===== src/rtl/mem_access_stage_pkg.sv =====
// Shared encodings for the RV32I MEM stage: dataMem one-hot opcodes, exception causes
// and FSM states.
package mem_access_stage_pkg;

  localparam int OP_LB  = 10;
  localparam int OP_LH  = 11;
  localparam int OP_LW  = 12;
  localparam int OP_LBU = 13;
  localparam int OP_LHU = 14;
  localparam int OP_SB  = 15;
  localparam int OP_SH  = 16;
  localparam int OP_SW  = 17;

  localparam logic [63:0] INST_LB  = 64'd1 << OP_LB;
  localparam logic [63:0] INST_LH  = 64'd1 << OP_LH;
  localparam logic [63:0] INST_LW  = 64'd1 << OP_LW;
  localparam logic [63:0] INST_LBU = 64'd1 << OP_LBU;
  localparam logic [63:0] INST_LHU = 64'd1 << OP_LHU;
  localparam logic [63:0] INST_SB  = 64'd1 << OP_SB;
  localparam logic [63:0] INST_SH  = 64'd1 << OP_SH;
  localparam logic [63:0] INST_SW  = 64'd1 << OP_SW;

  localparam logic [63:0] LOAD_MASK  = INST_LB | INST_LH | INST_LW | INST_LBU | INST_LHU;
  localparam logic [63:0] STORE_MASK = INST_SB | INST_SH | INST_SW;
  localparam logic [63:0] HALF_MASK  = INST_LH | INST_LHU | INST_SH;
  localparam logic [63:0] WORD_MASK  = INST_LW | INST_SW;

  typedef enum logic [1:0] {
    EXC_NONE      = 2'b00,
    EXC_LOAD_MIS  = 2'b01,
    EXC_STORE_MIS = 2'b10,
    EXC_RANGE     = 2'b11
  } exc_cause_t;

  typedef enum logic [1:0] {
    ST_IDLE    = 2'b00,
    ST_ACCESS  = 2'b01,
    ST_CAPTURE = 2'b10,
    ST_HOLD    = 2'b11
  } state_t;

endpackage


===== src/rtl/mem_access_stage_if.sv =====
// EX request, dataMem request/response and WB record channels of the MEM stage.
interface mem_access_stage_if #(
  parameter int XLEN   = 32,
  parameter int INST_W = 64
);
  logic              ex_valid;
  logic              ex_ready;
  logic [INST_W-1:0] ex_inst;
  logic [XLEN-1:0]   ex_rs1;
  logic [XLEN-1:0]   ex_imm;
  logic [XLEN-1:0]   ex_rs2;
  logic [4:0]        ex_rd;
  logic [XLEN-1:0]   ex_alu_result;

  logic [INST_W-1:0] dmem_inst;
  logic [XLEN-1:0]   dmem_addr;
  logic [XLEN-1:0]   dmem_wdata;
  logic [XLEN-1:0]   dmem_rdata;

  logic              wb_valid;
  logic              wb_ready;
  logic              wb_we;
  logic [4:0]        wb_rd;
  logic [XLEN-1:0]   wb_data;
  logic              exc_valid;
  logic [1:0]        exc_cause;
  logic [XLEN-1:0]   exc_addr;

  modport master (
    input  ex_valid, ex_inst, ex_rs1, ex_imm, ex_rs2, ex_rd, ex_alu_result,
    output ex_ready,
    output dmem_inst, dmem_addr, dmem_wdata,
    input  dmem_rdata,
    output wb_valid, wb_we, wb_rd, wb_data, exc_valid, exc_cause, exc_addr,
    input  wb_ready
  );

  modport slave (
    output ex_valid, ex_inst, ex_rs1, ex_imm, ex_rs2, ex_rd, ex_alu_result,
    input  ex_ready,
    input  dmem_inst, dmem_addr, dmem_wdata,
    output dmem_rdata,
    input  wb_valid, wb_we, wb_rd, wb_data, exc_valid, exc_cause, exc_addr,
    output wb_ready
  );
endinterface


===== src/rtl/mem_align_check.sv =====
// Classifies a one-hot op as load/store and flags misaligned or out-of-range addresses;
// misalignment takes priority over range.
module mem_align_check
  import mem_access_stage_pkg::*;
#(
  parameter int XLEN     = 32,
  parameter int INST_W   = 64,
  parameter int MEM_SIZE = 4096
) (
  input  logic [XLEN-1:0]   ea,
  input  logic [INST_W-1:0] op,
  output logic              is_load,
  output logic              is_store,
  output logic              fault,
  output exc_cause_t        cause
);
  logic is_half;
  logic is_word;
  logic misaligned;
  logic out_of_range;

  assign is_load      = |(op & INST_W'(LOAD_MASK));
  assign is_store     = |(op & INST_W'(STORE_MASK));
  assign is_half      = |(op & INST_W'(HALF_MASK));
  assign is_word      = |(op & INST_W'(WORD_MASK));
  assign misaligned   = (is_half & ea[0]) | (is_word & (ea[1:0] != 2'b00));
  assign out_of_range = (is_load | is_store) & (ea >= XLEN'(MEM_SIZE));
  assign fault        = misaligned | out_of_range;

  always_comb begin
    cause = EXC_NONE;
    if (misaligned)        cause = is_load ? EXC_LOAD_MIS : EXC_STORE_MIS;
    else if (out_of_range) cause = EXC_RANGE;
  end
endmodule


===== src/rtl/mem_access_stage.sv =====
// RV32I MEM stage: one transaction in flight, drives dataMem for exactly one cycle per
// legal access and presents a write-back record to WB over valid/ready.
module mem_access_stage
  import mem_access_stage_pkg::*;
#(
  parameter int XLEN     = 32,
  parameter int INST_W   = 64,
  parameter int MEM_SIZE = 4096
) (
  input  logic               clk,
  input  logic               reset,
  mem_access_stage_if.master bus
);
  state_t            state;
  state_t            next_state;
  state_t            target;
  logic [XLEN-1:0]   ea;
  logic              is_load;
  logic              is_store;
  logic              is_mem;
  logic              fault;
  exc_cause_t        cause;
  logic              ready;
  logic              accept;
  logic              vld_p1;
  logic              vld_p2;

  logic [INST_W-1:0] req_inst_p1;
  logic [XLEN-1:0]   req_addr_p1;
  logic [XLEN-1:0]   req_wdata_p1;
  logic              req_load_p1;

  logic              rec_we_p2;
  logic [4:0]        rec_rd_p2;
  logic [XLEN-1:0]   rec_data_p2;
  logic [XLEN-1:0]   rec_addr_p2;
  logic              rec_exc_p2;
  exc_cause_t        rec_cause_p2;

  assign ea = bus.ex_rs1 + bus.ex_imm;

  mem_align_check #(
    .XLEN     (XLEN),
    .INST_W   (INST_W),
    .MEM_SIZE (MEM_SIZE)
  ) u_align_check (
    .ea       (ea),
    .op       (bus.ex_inst),
    .is_load  (is_load),
    .is_store (is_store),
    .fault    (fault),
    .cause    (cause)
  );

  assign is_mem = is_load | is_store;
  assign ready  = (state == ST_IDLE) | ((state == ST_HOLD) & bus.wb_ready);
  assign accept = bus.ex_valid & ready;
  assign target = (is_mem & ~fault) ? ST_ACCESS : ST_HOLD;

  always_ff @(posedge clk or negedge reset) begin
    if (!reset) state <= ST_IDLE;
    else        state <= next_state;
  end

  always_comb begin
    next_state = state;
    case (state)
      ST_IDLE:    if (accept) next_state = target;
      ST_ACCESS:  next_state = req_load_p1 ? ST_CAPTURE : ST_HOLD;
      ST_CAPTURE: next_state = ST_HOLD;
      ST_HOLD:    if (bus.wb_ready) next_state = accept ? target : ST_IDLE;
      default:    next_state = ST_IDLE;
    endcase
  end

  // p1: dataMem request, captured on accept
  always_ff @(posedge clk) begin
    if (accept) begin
      req_inst_p1  <= bus.ex_inst & INST_W'(LOAD_MASK | STORE_MASK);
      req_addr_p1  <= ea;
      req_wdata_p1 <= bus.ex_rs2;
      req_load_p1  <= is_load;
    end
  end

  // p2: write-back record; load data is written in when CAPTURE closes
  always_ff @(posedge clk) begin
    if (accept) begin
      rec_we_p2    <= ~fault & ~is_store & (bus.ex_rd != 5'd0);
      rec_rd_p2    <= bus.ex_rd;
      rec_data_p2  <= is_mem ? '0 : bus.ex_alu_result;
      rec_addr_p2  <= ea;
      rec_exc_p2   <= fault;
      rec_cause_p2 <= cause;
    end else if (state == ST_CAPTURE) begin
      rec_data_p2  <= bus.dmem_rdata;
    end
  end

  // Outputs are gated by state so reset alone clears them without touching data regs
  assign vld_p1 = (state == ST_ACCESS);
  assign vld_p2 = (state == ST_HOLD);

  assign bus.ex_ready   = ready;
  assign bus.dmem_inst  = vld_p1 ? req_inst_p1  : '0;
  assign bus.dmem_addr  = vld_p1 ? req_addr_p1  : '0;
  assign bus.dmem_wdata = vld_p1 ? req_wdata_p1 : '0;

  assign bus.wb_valid  = vld_p2;
  assign bus.wb_we     = vld_p2 & rec_we_p2;
  assign bus.wb_rd     = vld_p2 ? rec_rd_p2 : '0;
  assign bus.wb_data   = vld_p2 ? rec_data_p2 : '0;
  assign bus.exc_valid = vld_p2 & rec_exc_p2;
  assign bus.exc_cause = vld_p2 ? rec_cause_p2 : EXC_NONE;
  assign bus.exc_addr  = (vld_p2 & rec_exc_p2) ? rec_addr_p2 : '0;
endmodule


===== src/flat_wrapper.sv =====
// flat-port wrapper written by rule: the top's interface ports become plain ports
module mem_access_stage_flat import mem_access_stage_pkg::*;
#(
  parameter int XLEN     = 32,
  parameter int INST_W   = 64,
  parameter int MEM_SIZE = 4096
)
  (clk, reset, bus_ex_valid, bus_ex_inst, bus_ex_rs1, bus_ex_imm, bus_ex_rs2, bus_ex_rd, bus_ex_alu_result, bus_ex_ready, bus_dmem_inst, bus_dmem_addr, bus_dmem_wdata, bus_dmem_rdata, bus_wb_valid, bus_wb_we, bus_wb_rd, bus_wb_data, bus_exc_valid, bus_exc_cause, bus_exc_addr, bus_wb_ready);
  mem_access_stage_if #(.XLEN(XLEN), .INST_W(INST_W)) bus_i ();
  input  logic clk;
  input  logic reset;
  input wire logic [$bits(bus_i.ex_valid)-1:0] bus_ex_valid;
  input wire logic [$bits(bus_i.ex_inst)-1:0] bus_ex_inst;
  input wire logic [$bits(bus_i.ex_rs1)-1:0] bus_ex_rs1;
  input wire logic [$bits(bus_i.ex_imm)-1:0] bus_ex_imm;
  input wire logic [$bits(bus_i.ex_rs2)-1:0] bus_ex_rs2;
  input wire logic [$bits(bus_i.ex_rd)-1:0] bus_ex_rd;
  input wire logic [$bits(bus_i.ex_alu_result)-1:0] bus_ex_alu_result;
  output wire logic [$bits(bus_i.ex_ready)-1:0] bus_ex_ready;
  output wire logic [$bits(bus_i.dmem_inst)-1:0] bus_dmem_inst;
  output wire logic [$bits(bus_i.dmem_addr)-1:0] bus_dmem_addr;
  output wire logic [$bits(bus_i.dmem_wdata)-1:0] bus_dmem_wdata;
  input wire logic [$bits(bus_i.dmem_rdata)-1:0] bus_dmem_rdata;
  output wire logic [$bits(bus_i.wb_valid)-1:0] bus_wb_valid;
  output wire logic [$bits(bus_i.wb_we)-1:0] bus_wb_we;
  output wire logic [$bits(bus_i.wb_rd)-1:0] bus_wb_rd;
  output wire logic [$bits(bus_i.wb_data)-1:0] bus_wb_data;
  output wire logic [$bits(bus_i.exc_valid)-1:0] bus_exc_valid;
  output wire logic [$bits(bus_i.exc_cause)-1:0] bus_exc_cause;
  output wire logic [$bits(bus_i.exc_addr)-1:0] bus_exc_addr;
  input wire logic [$bits(bus_i.wb_ready)-1:0] bus_wb_ready;
  assign bus_i.ex_valid = bus_ex_valid;
  assign bus_i.ex_inst = bus_ex_inst;
  assign bus_i.ex_rs1 = bus_ex_rs1;
  assign bus_i.ex_imm = bus_ex_imm;
  assign bus_i.ex_rs2 = bus_ex_rs2;
  assign bus_i.ex_rd = bus_ex_rd;
  assign bus_i.ex_alu_result = bus_ex_alu_result;
  assign bus_ex_ready = bus_i.ex_ready;
  assign bus_dmem_inst = bus_i.dmem_inst;
  assign bus_dmem_addr = bus_i.dmem_addr;
  assign bus_dmem_wdata = bus_i.dmem_wdata;
  assign bus_i.dmem_rdata = bus_dmem_rdata;
  assign bus_wb_valid = bus_i.wb_valid;
  assign bus_wb_we = bus_i.wb_we;
  assign bus_wb_rd = bus_i.wb_rd;
  assign bus_wb_data = bus_i.wb_data;
  assign bus_exc_valid = bus_i.exc_valid;
  assign bus_exc_cause = bus_i.exc_cause;
  assign bus_exc_addr = bus_i.exc_addr;
  assign bus_i.wb_ready = bus_wb_ready;
  mem_access_stage #(.XLEN(XLEN), .INST_W(INST_W), .MEM_SIZE(MEM_SIZE)) u_core (.clk(clk), .reset(reset), .bus(bus_i));
endmodule

===== config.mk =====
export PLATFORM = ihp-sg13g2
export DESIGN_NAME = mem_access_stage_flat
export DESIGN_NICKNAME = d
export VERILOG_FILES = /design/src/rtl/mem_access_stage_pkg.sv /design/src/rtl/mem_access_stage_if.sv /design/src/rtl/mem_align_check.sv /design/src/rtl/mem_access_stage.sv /design/src/flat_wrapper.sv
export SDC_FILE = /design/constraint.sdc
export NUM_CORES = 1
export LEC_CHECK = 0
export ABC_AREA = 1
export BUFFER_PORTS_ARGS = -buffer_cell sg13g2_buf_4
export CORE_ASPECT_RATIO = 2
export CORE_UTILIZATION = 51
export DETAILED_ROUTE_END_ITERATION = 10
export GPL_TIMING_DRIVEN = 0
export HOLD_SLACK_MARGIN = 0.15
export PLACE_DENSITY = 0.88
export SYNTH_ARGS = -nofsm -noshare
export SYNTH_HDL_FRONTEND = slang
export SYNTH_SLANG_ARGS = --single-unit
export TNS_END_PERCENT = 20

===== constraint.sdc =====
create_clock -name clk -period 6.24 [get_ports clk]
set_input_delay 1.248 -clock clk [delete_from_list [all_inputs] [get_ports clk]]
set_output_delay 1.248 -clock clk [all_outputs]
set_load 0.02 [all_outputs]

===== ihp-sg13g2_excerpts/config.mk =====
# From ihp-sg13g2/config.mk (excerpt)
# A value set with ?= is a default, which the design's own settings replace.
export DONT_USE_CELLS += \
sg13g2_lgcp_1 \
sg13g2_sighold \
sg13g2_slgcp_1 \
sg13g2_dfrbp_2
export IO_PLACER_V ?= Metal2
export IO_PLACER_H ?= Metal3
export MIN_ROUTING_LAYER    ?= Metal2
export MAX_ROUTING_LAYER    ?= Metal5

===== ihp-sg13g2_excerpts/tech.lef =====
# From ihp-sg13g2/lef/sg13g2_tech.lef (excerpt)
LAYER Metal2
  TYPE ROUTING ;
  DIRECTION VERTICAL ;
  PITCH 0.48 ;
  WIDTH 0.20 ;
END Metal2
LAYER Metal3
  TYPE ROUTING ;
  DIRECTION HORIZONTAL ;
  PITCH 0.42 ;
  WIDTH 0.20 ;
END Metal3
LAYER Metal4
  TYPE ROUTING ;
  DIRECTION VERTICAL ;
  PITCH 0.48 ;
  WIDTH 0.20 ;
END Metal4
LAYER Metal5
  TYPE ROUTING ;
  DIRECTION HORIZONTAL ;
  PITCH 0.42 ;
  WIDTH 0.20 ;
END Metal5
# From ihp-sg13g2/lef/sg13g2_stdcell.lef (excerpt)
SITE CoreSite
  CLASS CORE ;
  SIZE 0.48 BY 3.78 ;
END CoreSite

===== ihp-sg13g2_excerpts/setRC.tcl =====
# From ihp-sg13g2/setRC.tcl (excerpt)
# kohm/um and pF/um, for estimates until the routed wires are extracted.
set_layer_rc -layer Metal2 -resistance 2.53519E-03 -capacitance 1.69121E-04
set_layer_rc -layer Metal3 -resistance 1.54329E-03 -capacitance 1.82832E-04
set_layer_rc -layer Metal4 -resistance 6.31424E-04 -capacitance 1.66454E-04
set_layer_rc -layer Metal5 -resistance 6.84051E-04 -capacitance 8.57431E-05
set_wire_rc -signal -resistance 2.07259E-03 -capacitance 1.73072E-04
set_wire_rc -clock -resistance 2.48603E-03 -capacitance 1.44812E-04

===== ihp-sg13g2_excerpts/cells.lib =====
/* Excerpt of the cell library that the flow read, with its values unchanged. It holds, for a
   selection of cell families, the type with the most total area after synthesis of run 1. Some
   cells of the worst setup path after layout of run 1 are included. Some of that path's arcs have
   their delay table, in full. Everything else is left out. */
/* ihp-sg13g2/lib/sg13g2_stdcell_typ_1p20V_25C.lib */
library (sg13g2_stdcell_typ_1p20V_25C) {
  delay_model : table_lookup;
  capacitive_load_unit (1,pf);
  leakage_power_unit : "1pW";
  time_unit : "1ns";
  voltage_unit : "1V";
  nom_temperature : 25;
  nom_voltage : 1.2;
  operating_conditions (sg13g2_stdcell_typ_1p20V_25C) {
    process : 1;
    temperature : 25;
    voltage : 1.2;
  }
  lu_table_template (TIMING_DELAY_7x7ds1) {
    variable_1 : input_net_transition;
    variable_2 : total_output_net_capacitance;
  }
  cell (sg13g2_a21oi_1) {
    area : 9.072;
    cell_leakage_power : 114.477;
    pin (Y) {
      direction : "output";
      function : "!((A1*A2)+B1)";
    }
    pin (A1) {
      direction : "input";
      capacitance : 0.00301392;
    }
    pin (A2) {
      direction : "input";
      capacitance : 0.00304949;
    }
    pin (B1) {
      direction : "input";
      capacitance : 0.00287829;
    }
  }
  cell (sg13g2_buf_1) {
    area : 7.2576;
    cell_leakage_power : 110.317;
    pin (X) {
      direction : "output";
      function : "A";
    }
    pin (A) {
      direction : "input";
      capacitance : 0.00226339;
    }
  }
  cell (sg13g2_dfrbpq_1) {
    area : 48.9888;
    cell_leakage_power : 510.516;
    pin (Q) {
      direction : "output";
      function : "IQ";
    }
    pin (CLK) {
      direction : "input";
      capacitance : 0.00276968;
    }
    pin (D) {
      direction : "input";
      capacitance : 0.00141962;
    }
    pin (RESET_B) {
      direction : "input";
      capacitance : 0.00508666;
    }
    ff (IQ,IQN) {
      clear : "RESET_B'";
      clocked_on : "CLK";
      next_state : "D";
    }
  }
  cell (sg13g2_mux2_1) {
    area : 18.144;
    cell_leakage_power : 246.339;
    pin (X) {
      direction : "output";
      function : "(!S*A0)+(S*A1)";
    }
    pin (A0) {
      direction : "input";
      capacitance : 0.00278055;
    }
    pin (A1) {
      direction : "input";
      capacitance : 0.00288461;
    }
    pin (S) {
      direction : "input";
      capacitance : 0.00505031;
    }
  }
  cell (sg13g2_nand2_2) {
    area : 10.8864;
    pin (Y) {
      direction : "output";
      function : "!(A*B)";
      timing () {
        related_pin : "B";
        timing_sense : negative_unate;
        timing_type : combinational;
        cell_fall (TIMING_DELAY_7x7ds1) {
          index_1 ("0.0186, 0.0966, 0.174, 0.3294, 0.6408, 1.263, 2.5074");
          index_2 ("0.001, 0.0468, 0.078, 0.1296, 0.216, 0.36, 0.6");
          values ( \
            "0.0335398, 0.133185, 0.199677, 0.309473, 0.493418, 0.799786, 1.31017", \
            "0.0573555, 0.170153, 0.237361, 0.347459, 0.53152, 0.838136, 1.34871", \
            "0.0707263, 0.201703, 0.271956, 0.383336, 0.567648, 0.874229, 1.38559", \
            "0.0874377, 0.253501, 0.332187, 0.450887, 0.638709, 0.946017, 1.45676", \
            "0.109149, 0.33448, 0.431088, 0.567201, 0.771483, 1.08904, 1.60204", \
            "0.141235, 0.454795, 0.580609, 0.752435, 0.993675, 1.34648, 1.8855", \
            "0.190172, 0.620193, 0.797667, 1.02807, 1.33693, 1.76615, 2.37824" \
          );
        }
      }
    }
    pin (A) {
      direction : "input";
      capacitance : 0.00559162;
    }
    pin (B) {
      direction : "input";
      capacitance : 0.00571313;
    }
  }
  cell (sg13g2_nor2_1) {
    area : 7.2576;
    cell_leakage_power : 82.9235;
    pin (Y) {
      direction : "output";
      function : "!(A+B)";
    }
    pin (A) {
      direction : "input";
      capacitance : 0.00304068;
    }
    pin (B) {
      direction : "input";
      capacitance : 0.00291906;
    }
  }
  cell (sg13g2_nor2_2) {
    area : 10.8864;
    pin (Y) {
      direction : "output";
      function : "!(A+B)";
      timing () {
        related_pin : "B";
        timing_sense : negative_unate;
        timing_type : combinational;
        cell_rise (TIMING_DELAY_7x7ds1) {
          index_1 ("0.0186, 0.0966, 0.174, 0.3294, 0.6408, 1.263, 2.5074");
          index_2 ("0.001, 0.0234, 0.039, 0.0648, 0.108, 0.18, 0.3");
          values ( \
            "0.0310609, 0.0993172, 0.144975, 0.219761, 0.344584, 0.552478, 0.899323", \
            "0.0515849, 0.133242, 0.179925, 0.255235, 0.380412, 0.588677, 0.935714", \
            "0.062146, 0.161613, 0.212425, 0.289809, 0.415365, 0.623506, 0.970105", \
            "0.0767924, 0.204997, 0.266687, 0.354271, 0.486423, 0.696637, 1.04305", \
            "0.0960221, 0.26652, 0.346924, 0.456857, 0.612191, 0.839146, 1.19266", \
            "0.121341, 0.34647, 0.454533, 0.599503, 0.797765, 1.07213, 1.46405", \
            "0.153764, 0.45101, 0.594452, 0.790402, 1.05603, 1.41106, 1.90204" \
          );
        }
      }
    }
    pin (A) {
      direction : "input";
      capacitance : 0.00580332;
    }
    pin (B) {
      direction : "input";
      capacitance : 0.00560432;
    }
  }
}

======== The excerpt's cells in the synthesized netlist of run 1 ========
cells by type
  cell type         count  area (um^2)
  dfrbpq_1          116    5,682.7
  nor2_1            161    1,168.5
  a21oi_1           83     753.0
  mux2_1            41     743.9
  buf_1             98     711.2
  nand2_2           47     511.7
  nor2_2            4      43.5
  other types (17)  391    3,348.1
  total             941    12,962.6

======== Cell delays on the worst setup path of the routed design of run 1 ========
Loads are pin plus wire capacitance. Wire resistance can move a delay away from a plain table lookup.
launch
  path kind ............................... in2reg
  input arrival ........................... 1.2480 ns
arcs
  cell type      arc      transitions   wire delay to the input (ns)  input transition (ns)  fanout  load (pF)  arc delay (ns)  arrival at the output (ns)
  buf_4          A to X   rise to rise  0.0003                        0.0005                 2       0.0170     0.0742          1.3225
  nand2_2        B to Y   rise to fall  0.0003                        0.0327                 2       0.0142     0.0671          1.3898
  o21ai_1        A1 to Y  fall to rise  0.0002                        0.0542                 2       0.0181     0.2010          1.5910
  nand2_2        A to Y   rise to fall  0.0004                        0.2069                 2       0.0122     0.1013          1.6927
  nand3_1        A to Y   fall to rise  0.0001                        0.0751                 2       0.0076     0.0658          1.7586
  nand3_1        A to Y   rise to fall  0.0001                        0.0588                 1       0.0064     0.0915          1.8502
  nand2_2        A to Y   fall to rise  0.0001                        0.0798                 2       0.0106     0.0529          1.9031
  nand2_2        A to Y   rise to fall  0.0001                        0.0419                 2       0.0116     0.0586          1.9617
  nand2_2        A to Y   fall to rise  0.0002                        0.0501                 2       0.0118     0.0458          2.0077
  nand2_2        A to Y   rise to fall  0.0001                        0.0468                 1       0.0063     0.0479          2.0557
  nand2_2        A to Y   fall to rise  0.0001                        0.0372                 2       0.0143     0.0457          2.1014
  nand2_2        A to Y   rise to fall  0.0002                        0.0472                 1       0.0062     0.0476          2.1493
  (+9 left out)  --       --            --                            --                     --      --         --              --
  nor3_2         C to Y   fall to rise  0.0001                        0.1052                 1       0.0066     0.0974          2.9754
  nand3_1        A to Y   rise to fall  0.0001                        0.0885                 1       0.0081     0.1130          3.0886
  nor2_2         B to Y   fall to rise  0.0001                        0.0960                 1       0.0099     0.0838          3.1724
  nand2_2        A to Y   rise to fall  0.0001                        0.0683                 1       0.0065     0.0548          3.2273
  nor2_2         B to Y   fall to rise  0.0001                        0.0398                 1       0.0064     0.0538          3.2812
  nand2_2        A to Y   rise to fall  0.0001                        0.0502                 1       0.0060     0.0481          3.3294
  nor2_2         B to Y   fall to rise  0.0000                        0.0365                 1       0.0130     0.0739          3.4033
  nand2_2        B to Y   rise to fall  0.0002                        0.0743                 1       0.0079     0.0670          3.4706
  nand2_2        A to Y   fall to rise  0.0001                        0.0494                 2       0.0101     0.0428          3.5135
  nand2_2        A to Y   rise to fall  0.0001                        0.0570                 4       0.0198     0.0834          3.5970
  nand3_1        A to Y   fall to rise  0.0001                        0.0932                 1       0.0040     0.0591          3.6562
  nand2_1        A to Y   rise to fall  0.0000                        0.0442                 1       0.0058     0.0588          3.7151
end of the path
  arrival time ............................ 3.7152 ns
  required time ........................... 6.4044 ns
  path slack .............................. 2.6892 ns

==> key figures, run 1 <==
Power and ir drop
  • Sw Pwr: 1.32 mW
  • Power share of the sequential group: 0.385
  • Internal power: 2.89 mW
  • Net Sw Frac: 0.314
  • Clk pwr share: 0.201
  • VDD IR max: 4.28 mV
  • Comb pwr share: 0.414
  • PwrDens: 207 nW/µm²
  • Leakage: 468 nW

Die
  • Die Ht: 260 µm
  • Horiz. Die Dim: 148 µm
  • Total die area: 38500 µm²
  • Core Region: 25000 µm²
  • Io pins: 436
  • Number of well taps: 0
  • Row cnt: 59
  • Starting Density: 0.518

Worst setup path
  • CP required: 6.40 ns
  • CP peak stage delay: 0.20 ns
  • Crit Path Max Fanout: 4
  • CP arrival: 3.72 ns
  • Crit path kind: input port to flip-flop
  • Worst setup SP type: input port
  • Setup crit end kind: flip-flop
  • Most frequent CP cell: nand2_2
  • Worst path slowest cell: o21ai_1

Cells and area
  • Share of cells above drive strength 1: 0.274
  • Layout Nets: 1750
  • Area of the multi-input gates: 6110 µm²
  • Synth-to-Final Area Change: 57.2%
  • FF+latch area: 5680 µm²
  • N_diodes: 0
  • Fillers: 1065
  • Final core occ: 0.814

Synth
  • Cells after Synth: 941
  • Syn avg cell area: 13.8 µm²
  • Post-Syn Area: 13000 µm²
  • Yosys reg bits: 116
  • Synth Warn #: 1
  • Sequential area share after synthesis: 0.438
  • Synth unique cells: 24

Clock tree
  • CTS tree: done
  • H-tree levels: 5
  • # resized after CTS: 0
  • Hold_buf cts: 0
  • Post-CTS Setup Bufs: 0
  • Cts bufs inserted: 41
  • CTS root buf: buf_8
  • Reg clk slew, reported paths: 0.02 ns
  • Max clock buf depth: 3
  • Clock Latency Late Sink: 0.29 ns
  • TritonCTS Sinks: 116

Detailed routing
  • Initial detailed-routing violation count: 409
  • Via count: 7674
  • Drt pass-1 iters: 5
  • Post-DR wirelength/cell: 25.7 µm
  • Vias per cell: 5.03
  • DRC: 0
  • Final WL: 39200 µm
  • Routed Antenna Nets: 0

STA
  • RSZ-0062 raised after global routing: false
  • Clk_skew: 0.00476 ns
  • Fin crit share: 0.569
  • TNS Setup: 0 ns
  • Final Hold Violating Endpoints: 0
  • Final slew viol count: 0
  • Max-fanout violation count: 0
  • Crit path time final: 3.55 ns
  • Endpoints failing setup: 0
  • Relative slew slack: 0.841
  • Slew of the pin with the lowest slew margin: 0.399 ns
  • Fmax achieved: 0.282 GHz

Place
  • RD Place Congestion: 0.597
  • Buffers on Ports: 323
  • Post-detail-place hpwl: 31900 µm

GRT
  • Vias in the first global route: 7686
  • Gr ovfl total: 0
  • First-pass GRT wire length: 58300 µm
  • Largest net degree at the start of global routing: 9
  • Initial antenna violation count: 0
  • All-Layer GR Usage: 0.137

Run
  • Max-capacitance violation count: 0

Status
  • Status: complete, no violations

Worst hold path
  • Hold crit path type: flip-flop to flip-flop
## path summary, 6_finish.rpt
check | startpoint | end | slack (ns) | cells past startpoint
max | bus_ex_rs1[0] | u_core.rec_cause_p2[1] | 2.69 | 33
min reg2reg | u_core.req_addr_p1[8] | u_core.req_addr_p1[8] | 0.30 | 2
min in group asynchronous | reset | u_core.state[0] | 1.14 | 1
max in group asynchronous | reset | u_core.state[1] | 5.08 | 1
max reg2reg | u_core.state[0] | u_core.rec_data_p2[8] | 4.16 | 12
min | u_core.req_addr_p1[8] | u_core.req_addr_p1[8] | 0.30 | 2
## cells by family after synthesis
logic type | synth area share
AND/OR/NAND/NOR | 0.272
buffers and inverters | 0.0892
AO/OA/AOI/OAI | 0.105
flip-flops | 0.438
multiplexers | 0.0574
XOR/XNOR | 0.0370
other | 0.00112
## critical path, delay by kind of cell
family	cells	cell delay [ns]
AO/OA/AOI/OAI	1	0.20
XOR/XNOR	1	0.14
buffers and inverters	1	0.07
AND/OR/NAND/NOR	30	2.06
## flip-flops by register name, summed over array words and instances, names as in the netlist
signal               flops
u_core.req_addr_p1      32
u_core.state             2
u_core.req_load_p1       1
u_core.req_inst_p1       8
u_core.rec_rd_p2         5
u_core.rec_data_p2      32
u_core.rec_exc_p2        1
u_core.rec_we_p2         1
u_core.req_wdata_p1     32
u_core.rec_cause_p2      2
## routing by layer
metal / track usage / vias up / routed length [µm]
Metal1: - / 4037 / -
Metal2: 0.356 / 3447 / 21000
Metal3: 0.206 / 190 / 17100
Metal4: 0 / 0 / 1160
Metal5: 0 / - / 0
## layout make-up
| cell class | count | share of cell area |
|---|---|---|
| inverters | 80 | 0.0214 |
| tie cells | 170 | 0.0605 |
| clock buffers | 41 | 0.0560 |
| plain buffers | 99 | 0.0353 |
| repair buffers | 365 | 0.245 |
| clock inverters | 12 | 0.00320 |
| multi-input cells | 644 | 0.300 |
| flip-flops and latches | 116 | 0.279 |
## cells in the mapped netlist (all sizes together)
cell type,n,area [µm²]
and2,1,9.07
tielo,1,7.26
a21oi,83,753
tiehi,1,7.26
nor2,165,1210
nand3,13,118
nor3,3,41.7
nor2b,81,735
a22oi,33,358
dfrbpq,116,5680
inv,80,435
nor4,1,10.9
nand2,135,1150
o21ai,28,254
nand2b,4,36.3
or2,23,209
mux2,41,744
xor2,13,189
xnor2,20,290
buf,99,720
## metrics by stage
stage	setup slack, ns	total power, mW	cell area [µm²]	hold slack, ns	std cells
6_report	2.69	4.22	20400	0.299	1527
5_1_grt	2.45	4.41	20400	0.316	1527
4_1_cts	2.71	4.21	20400	0.302	1527
3_5_place_dp	2.43	3.33	19200	0.292	1474
3_3_place_gp	2.46	3.20	18900	0.278	1432
2_1_floorplan	2.97	2.52	14200	0.266	1109
## cell usage in the layout (no fill, tap or decap)
master    synthesis  final
tiehi             1    114
or2_1            23     23
nor3_1            1      1
nand3_1          13     13
buf_8             0     33
nand2_1          88     88
buf_2             1      1
buf_4             0    323
o21ai_1          28     28
a22oi_1          33     33
nor3_2            2      2
nor4_1            1      1
a21oi_1          83     83
nand2b_1          4      4
inv_1            80     92
nor2_2            4      4
nor2_1          161    161
xor2_1           13     13
nor2b_1          81     81
mux2_1           41     41
and2_1            1      1
buf_1            98    140
tielo             1     56
dfrbpq_1        116    116
xnor2_1          20     20
nand2_2          47     47
buf_16            0      8
## power by group through the flow
stage	combinational, mW	clock (mW)	sequential [mW]
after floorplan	0.939	0	1.58
after global placement	1.60	0	1.60
after detailed placement	1.71	0	1.62
after CTS	1.74	0.847	1.62
after global routing	1.88	0.885	1.65
final	1.74	0.848	1.62
No activity file was read; power rests on OpenSTA's default activity.
==> run 2, diff against run 1 <==
CORE_UTILIZATION = 43   (was 51)
PLACE_DENSITY = 0.79   (was 0.88)
clock period = 3.2 ns   (was 6.24 ns; I/O delays follow)
==> run 2 against run 1 <==
The run now ends with fanout limit unresolved; routed wire length down 5.9%; clock skew up 0.0016 ns; critical path depth unchanged; combinational power up 91%.
==> key figures, run 2 (same netlist as run 1, synthesis figures left out) <==
Status
  • Status: finished, violations left
  • Failing checks: fanout limit

Worst hold path
  • WHS Endpoint: u_core.rec_cause_p2[1]
  • Hold crit path type: flip-flop to flip-flop
  • WHS Path Cells: 2
  • Hold path start: u_core.rec_cause_p2[1]

Place
  • # placed instances: 1473
  • Post-detail-place hpwl: 31600 µm
  • Buffers on Ports: 323
  • Dpl ws: -0.0601 ns
  • RD Place Congestion: 0.572

Power and ir drop
  • Internal power: 6.00 mW
  • Leakage: 724 nW
  • Clk pwr share: 0.244
  • Sw Pwr: 2.56 mW
  • PwrDens: 413 nW/µm²
  • Net Sw Frac: 0.299
  • VDD IR max: 9.96 mV
  • Comb pwr share: 0.389
  • Power share of the sequential group: 0.367

Clock tree
  • Clock Latency Late Sink: 0.37 ns
  • Hold_buf cts: 0
  • H-tree levels: 5
  • CTS root buf: buf_8
  • Post-CTS Setup Bufs: 0
  • Max clock buf depth: 3
  • Cts bufs inserted: 49
  • Reg clk slew, reported paths: 0.03 ns
  • CTS tree: done
  • TritonCTS Sinks: 116
  • # resized after CTS: 0

Cells and area
  • N_diodes: 0
  • Share of cells above drive strength 1: 0.278
  • Layout Nets: 1758
  • Synth-to-Final Area Change: 60.0%
  • Layout Cells excl Fill: 1535
  • Most common cell after layout, fill and taps aside: buf_4
  • Largest regs: u_core.rec_data_p2: 32 flops, u_core.req_addr_p1: 32 flops, u_core.req_wdata_p1: 32 flops
  • Most frequent cells in the layout: 323 x buf_4, 161 x nor2_1, 140 x buf_1

Worst setup path
  • Critical R2R Capture: u_core.rec_data_p2[26]
  • CP peak stage delay: 0.20 ns
  • Worst R2R Setup Slack: 1.19 ns
  • CP arrival: 3.12 ns
  • Crit path kind: input port to flip-flop
  • Worst r2r src: u_core.state[0]
  • CP required: 3.44 ns
  • Cell count of the worst reg-to-reg path: 12
  • Worst setup SP type: input port
  • Most frequent CP cell: nand2_2
  • Worst path slowest cell: o21ai_1
  • Crit path from: bus_ex_rs1[0]
  • Crit Path Max Fanout: 4
  • Setup crit end kind: flip-flop

Die
  • Total die area: 44300 µm²
  • Row cnt: 64
  • Die Ht: 281 µm
  • Starting Density: 0.438
  • Io pins: 436
  • Horiz. Die Dim: 158 µm
  • Core Region: 29600 µm²
  • Number of well taps: 0

STA
  • RSZ-0062 raised after global routing: false
  • Max-fanout violation count: 1
  • Final slew viol count: 0
  • Hold_ws: 0.292 ns
  • Final WS setup: 0.315 ns
  • Slew of the pin with the lowest slew margin: 0.452 ns
  • Fmax achieved: 0.347 GHz
  • Crit path time final: 2.88 ns
  • Final Hold Violating Endpoints: 0
  • Relative slew slack: 0.820
  • Endpoints failing setup: 0
  • Fin crit share: 0.902
  • Clk_skew: 0.00635 ns

GRT
  • Largest net degree at the start of global routing: 17
  • Gr ovfl total: 0
  • First-pass GRT wire length: 53800 µm
  • Vias in the first global route: 7641
  • Initial antenna violation count: 0
  • All-Layer GR Usage: 0.109

Detailed routing
  • DRC: 0
  • Via count: 7206
  • Drt pass-1 iters: 4
  • Post-DR wirelength/cell: 24.1 µm
  • Initial detailed-routing violation count: 242
  • Routed Antenna Nets: 0
  • Final WL: 36900 µm
  • Vias per cell: 4.69

Run
  • Max-capacitance violation count: 0
-- run 2: cell count changes in the layout (fill, tap and decap cells not counted), sizes merged --
| cell | previous run | this run |
|---|---|---|
| buf | 505 | 513 |
-- run 2: worst max-delay path by stage --
stage,endpoint,cells after the start
2_1_floorplan,u_core.rec_we_p2,31
5_1_grt,u_core.rec_exc_p2,33
6_report,u_core.rec_exc_p2,33
4_1_cts,u_core.rec_exc_p2,33
3_3_place_gp,u_core.rec_we_p2,32
3_5_place_dp,u_core.rec_exc_p2,33
-- run 2: cell type report --
type	instances	area, µm²
clock buffers	49	1500
multi-input cells	644	6110
repair buffers	365	4990
flip-flops and latches	116	5680
inverters	80	435
clock inverters	12	65.3
tie cells	170	1230
plain buffers	99	720
fillers	1487	8870
-- run 2: power groups by stage --
stage / registers, mW / logic, mW / clock network (mW)
finish: 3.14 / 3.33 / 2.08
detailed placement: 3.15 / 3.33 / 0
CTS: 3.14 / 3.36 / 2.09
global placement: 3.13 / 3.14 / 0
floorplan: 3.09 / 1.83 / 0
global route: 3.19 / 3.62 / 2.17
-- run 2: layer usage --
layer / wire length [µm] / up-vias / track usage
Metal3: 16600 / 86 / 0.172
Metal5: 0 / - / 0
Metal4: 661 / 0 / 0.00120
Metal2: 19600 / 3071 / 0.274
Metal1: - / 4049 / -
-- run 2: critical path, delay by kind of cell --
kind                      cells  cell delay (ns)
AOI/OAI and AO/OA             2             0.26
xor gates and xnor gates      1             0.14
and+or+nand+nor              29             1.98
buffers and inverters         1             0.07
-- run 2: through the flow --
step / util / TNS (ns) / cell area [µm²] / total power [mW]
finish: 0.701 / 0 / 20700 / 8.56
global route: 0.701 / 0 / 20700 / 8.98
CTS: 0.700 / 0 / 20700 / 8.60
detailed placement: 0.647 / -0.202 / 19200 / 6.48
global placement: 0.637 / -0.140 / 18900 / 6.27
floorplan: - / 0 / 14200 / 4.92
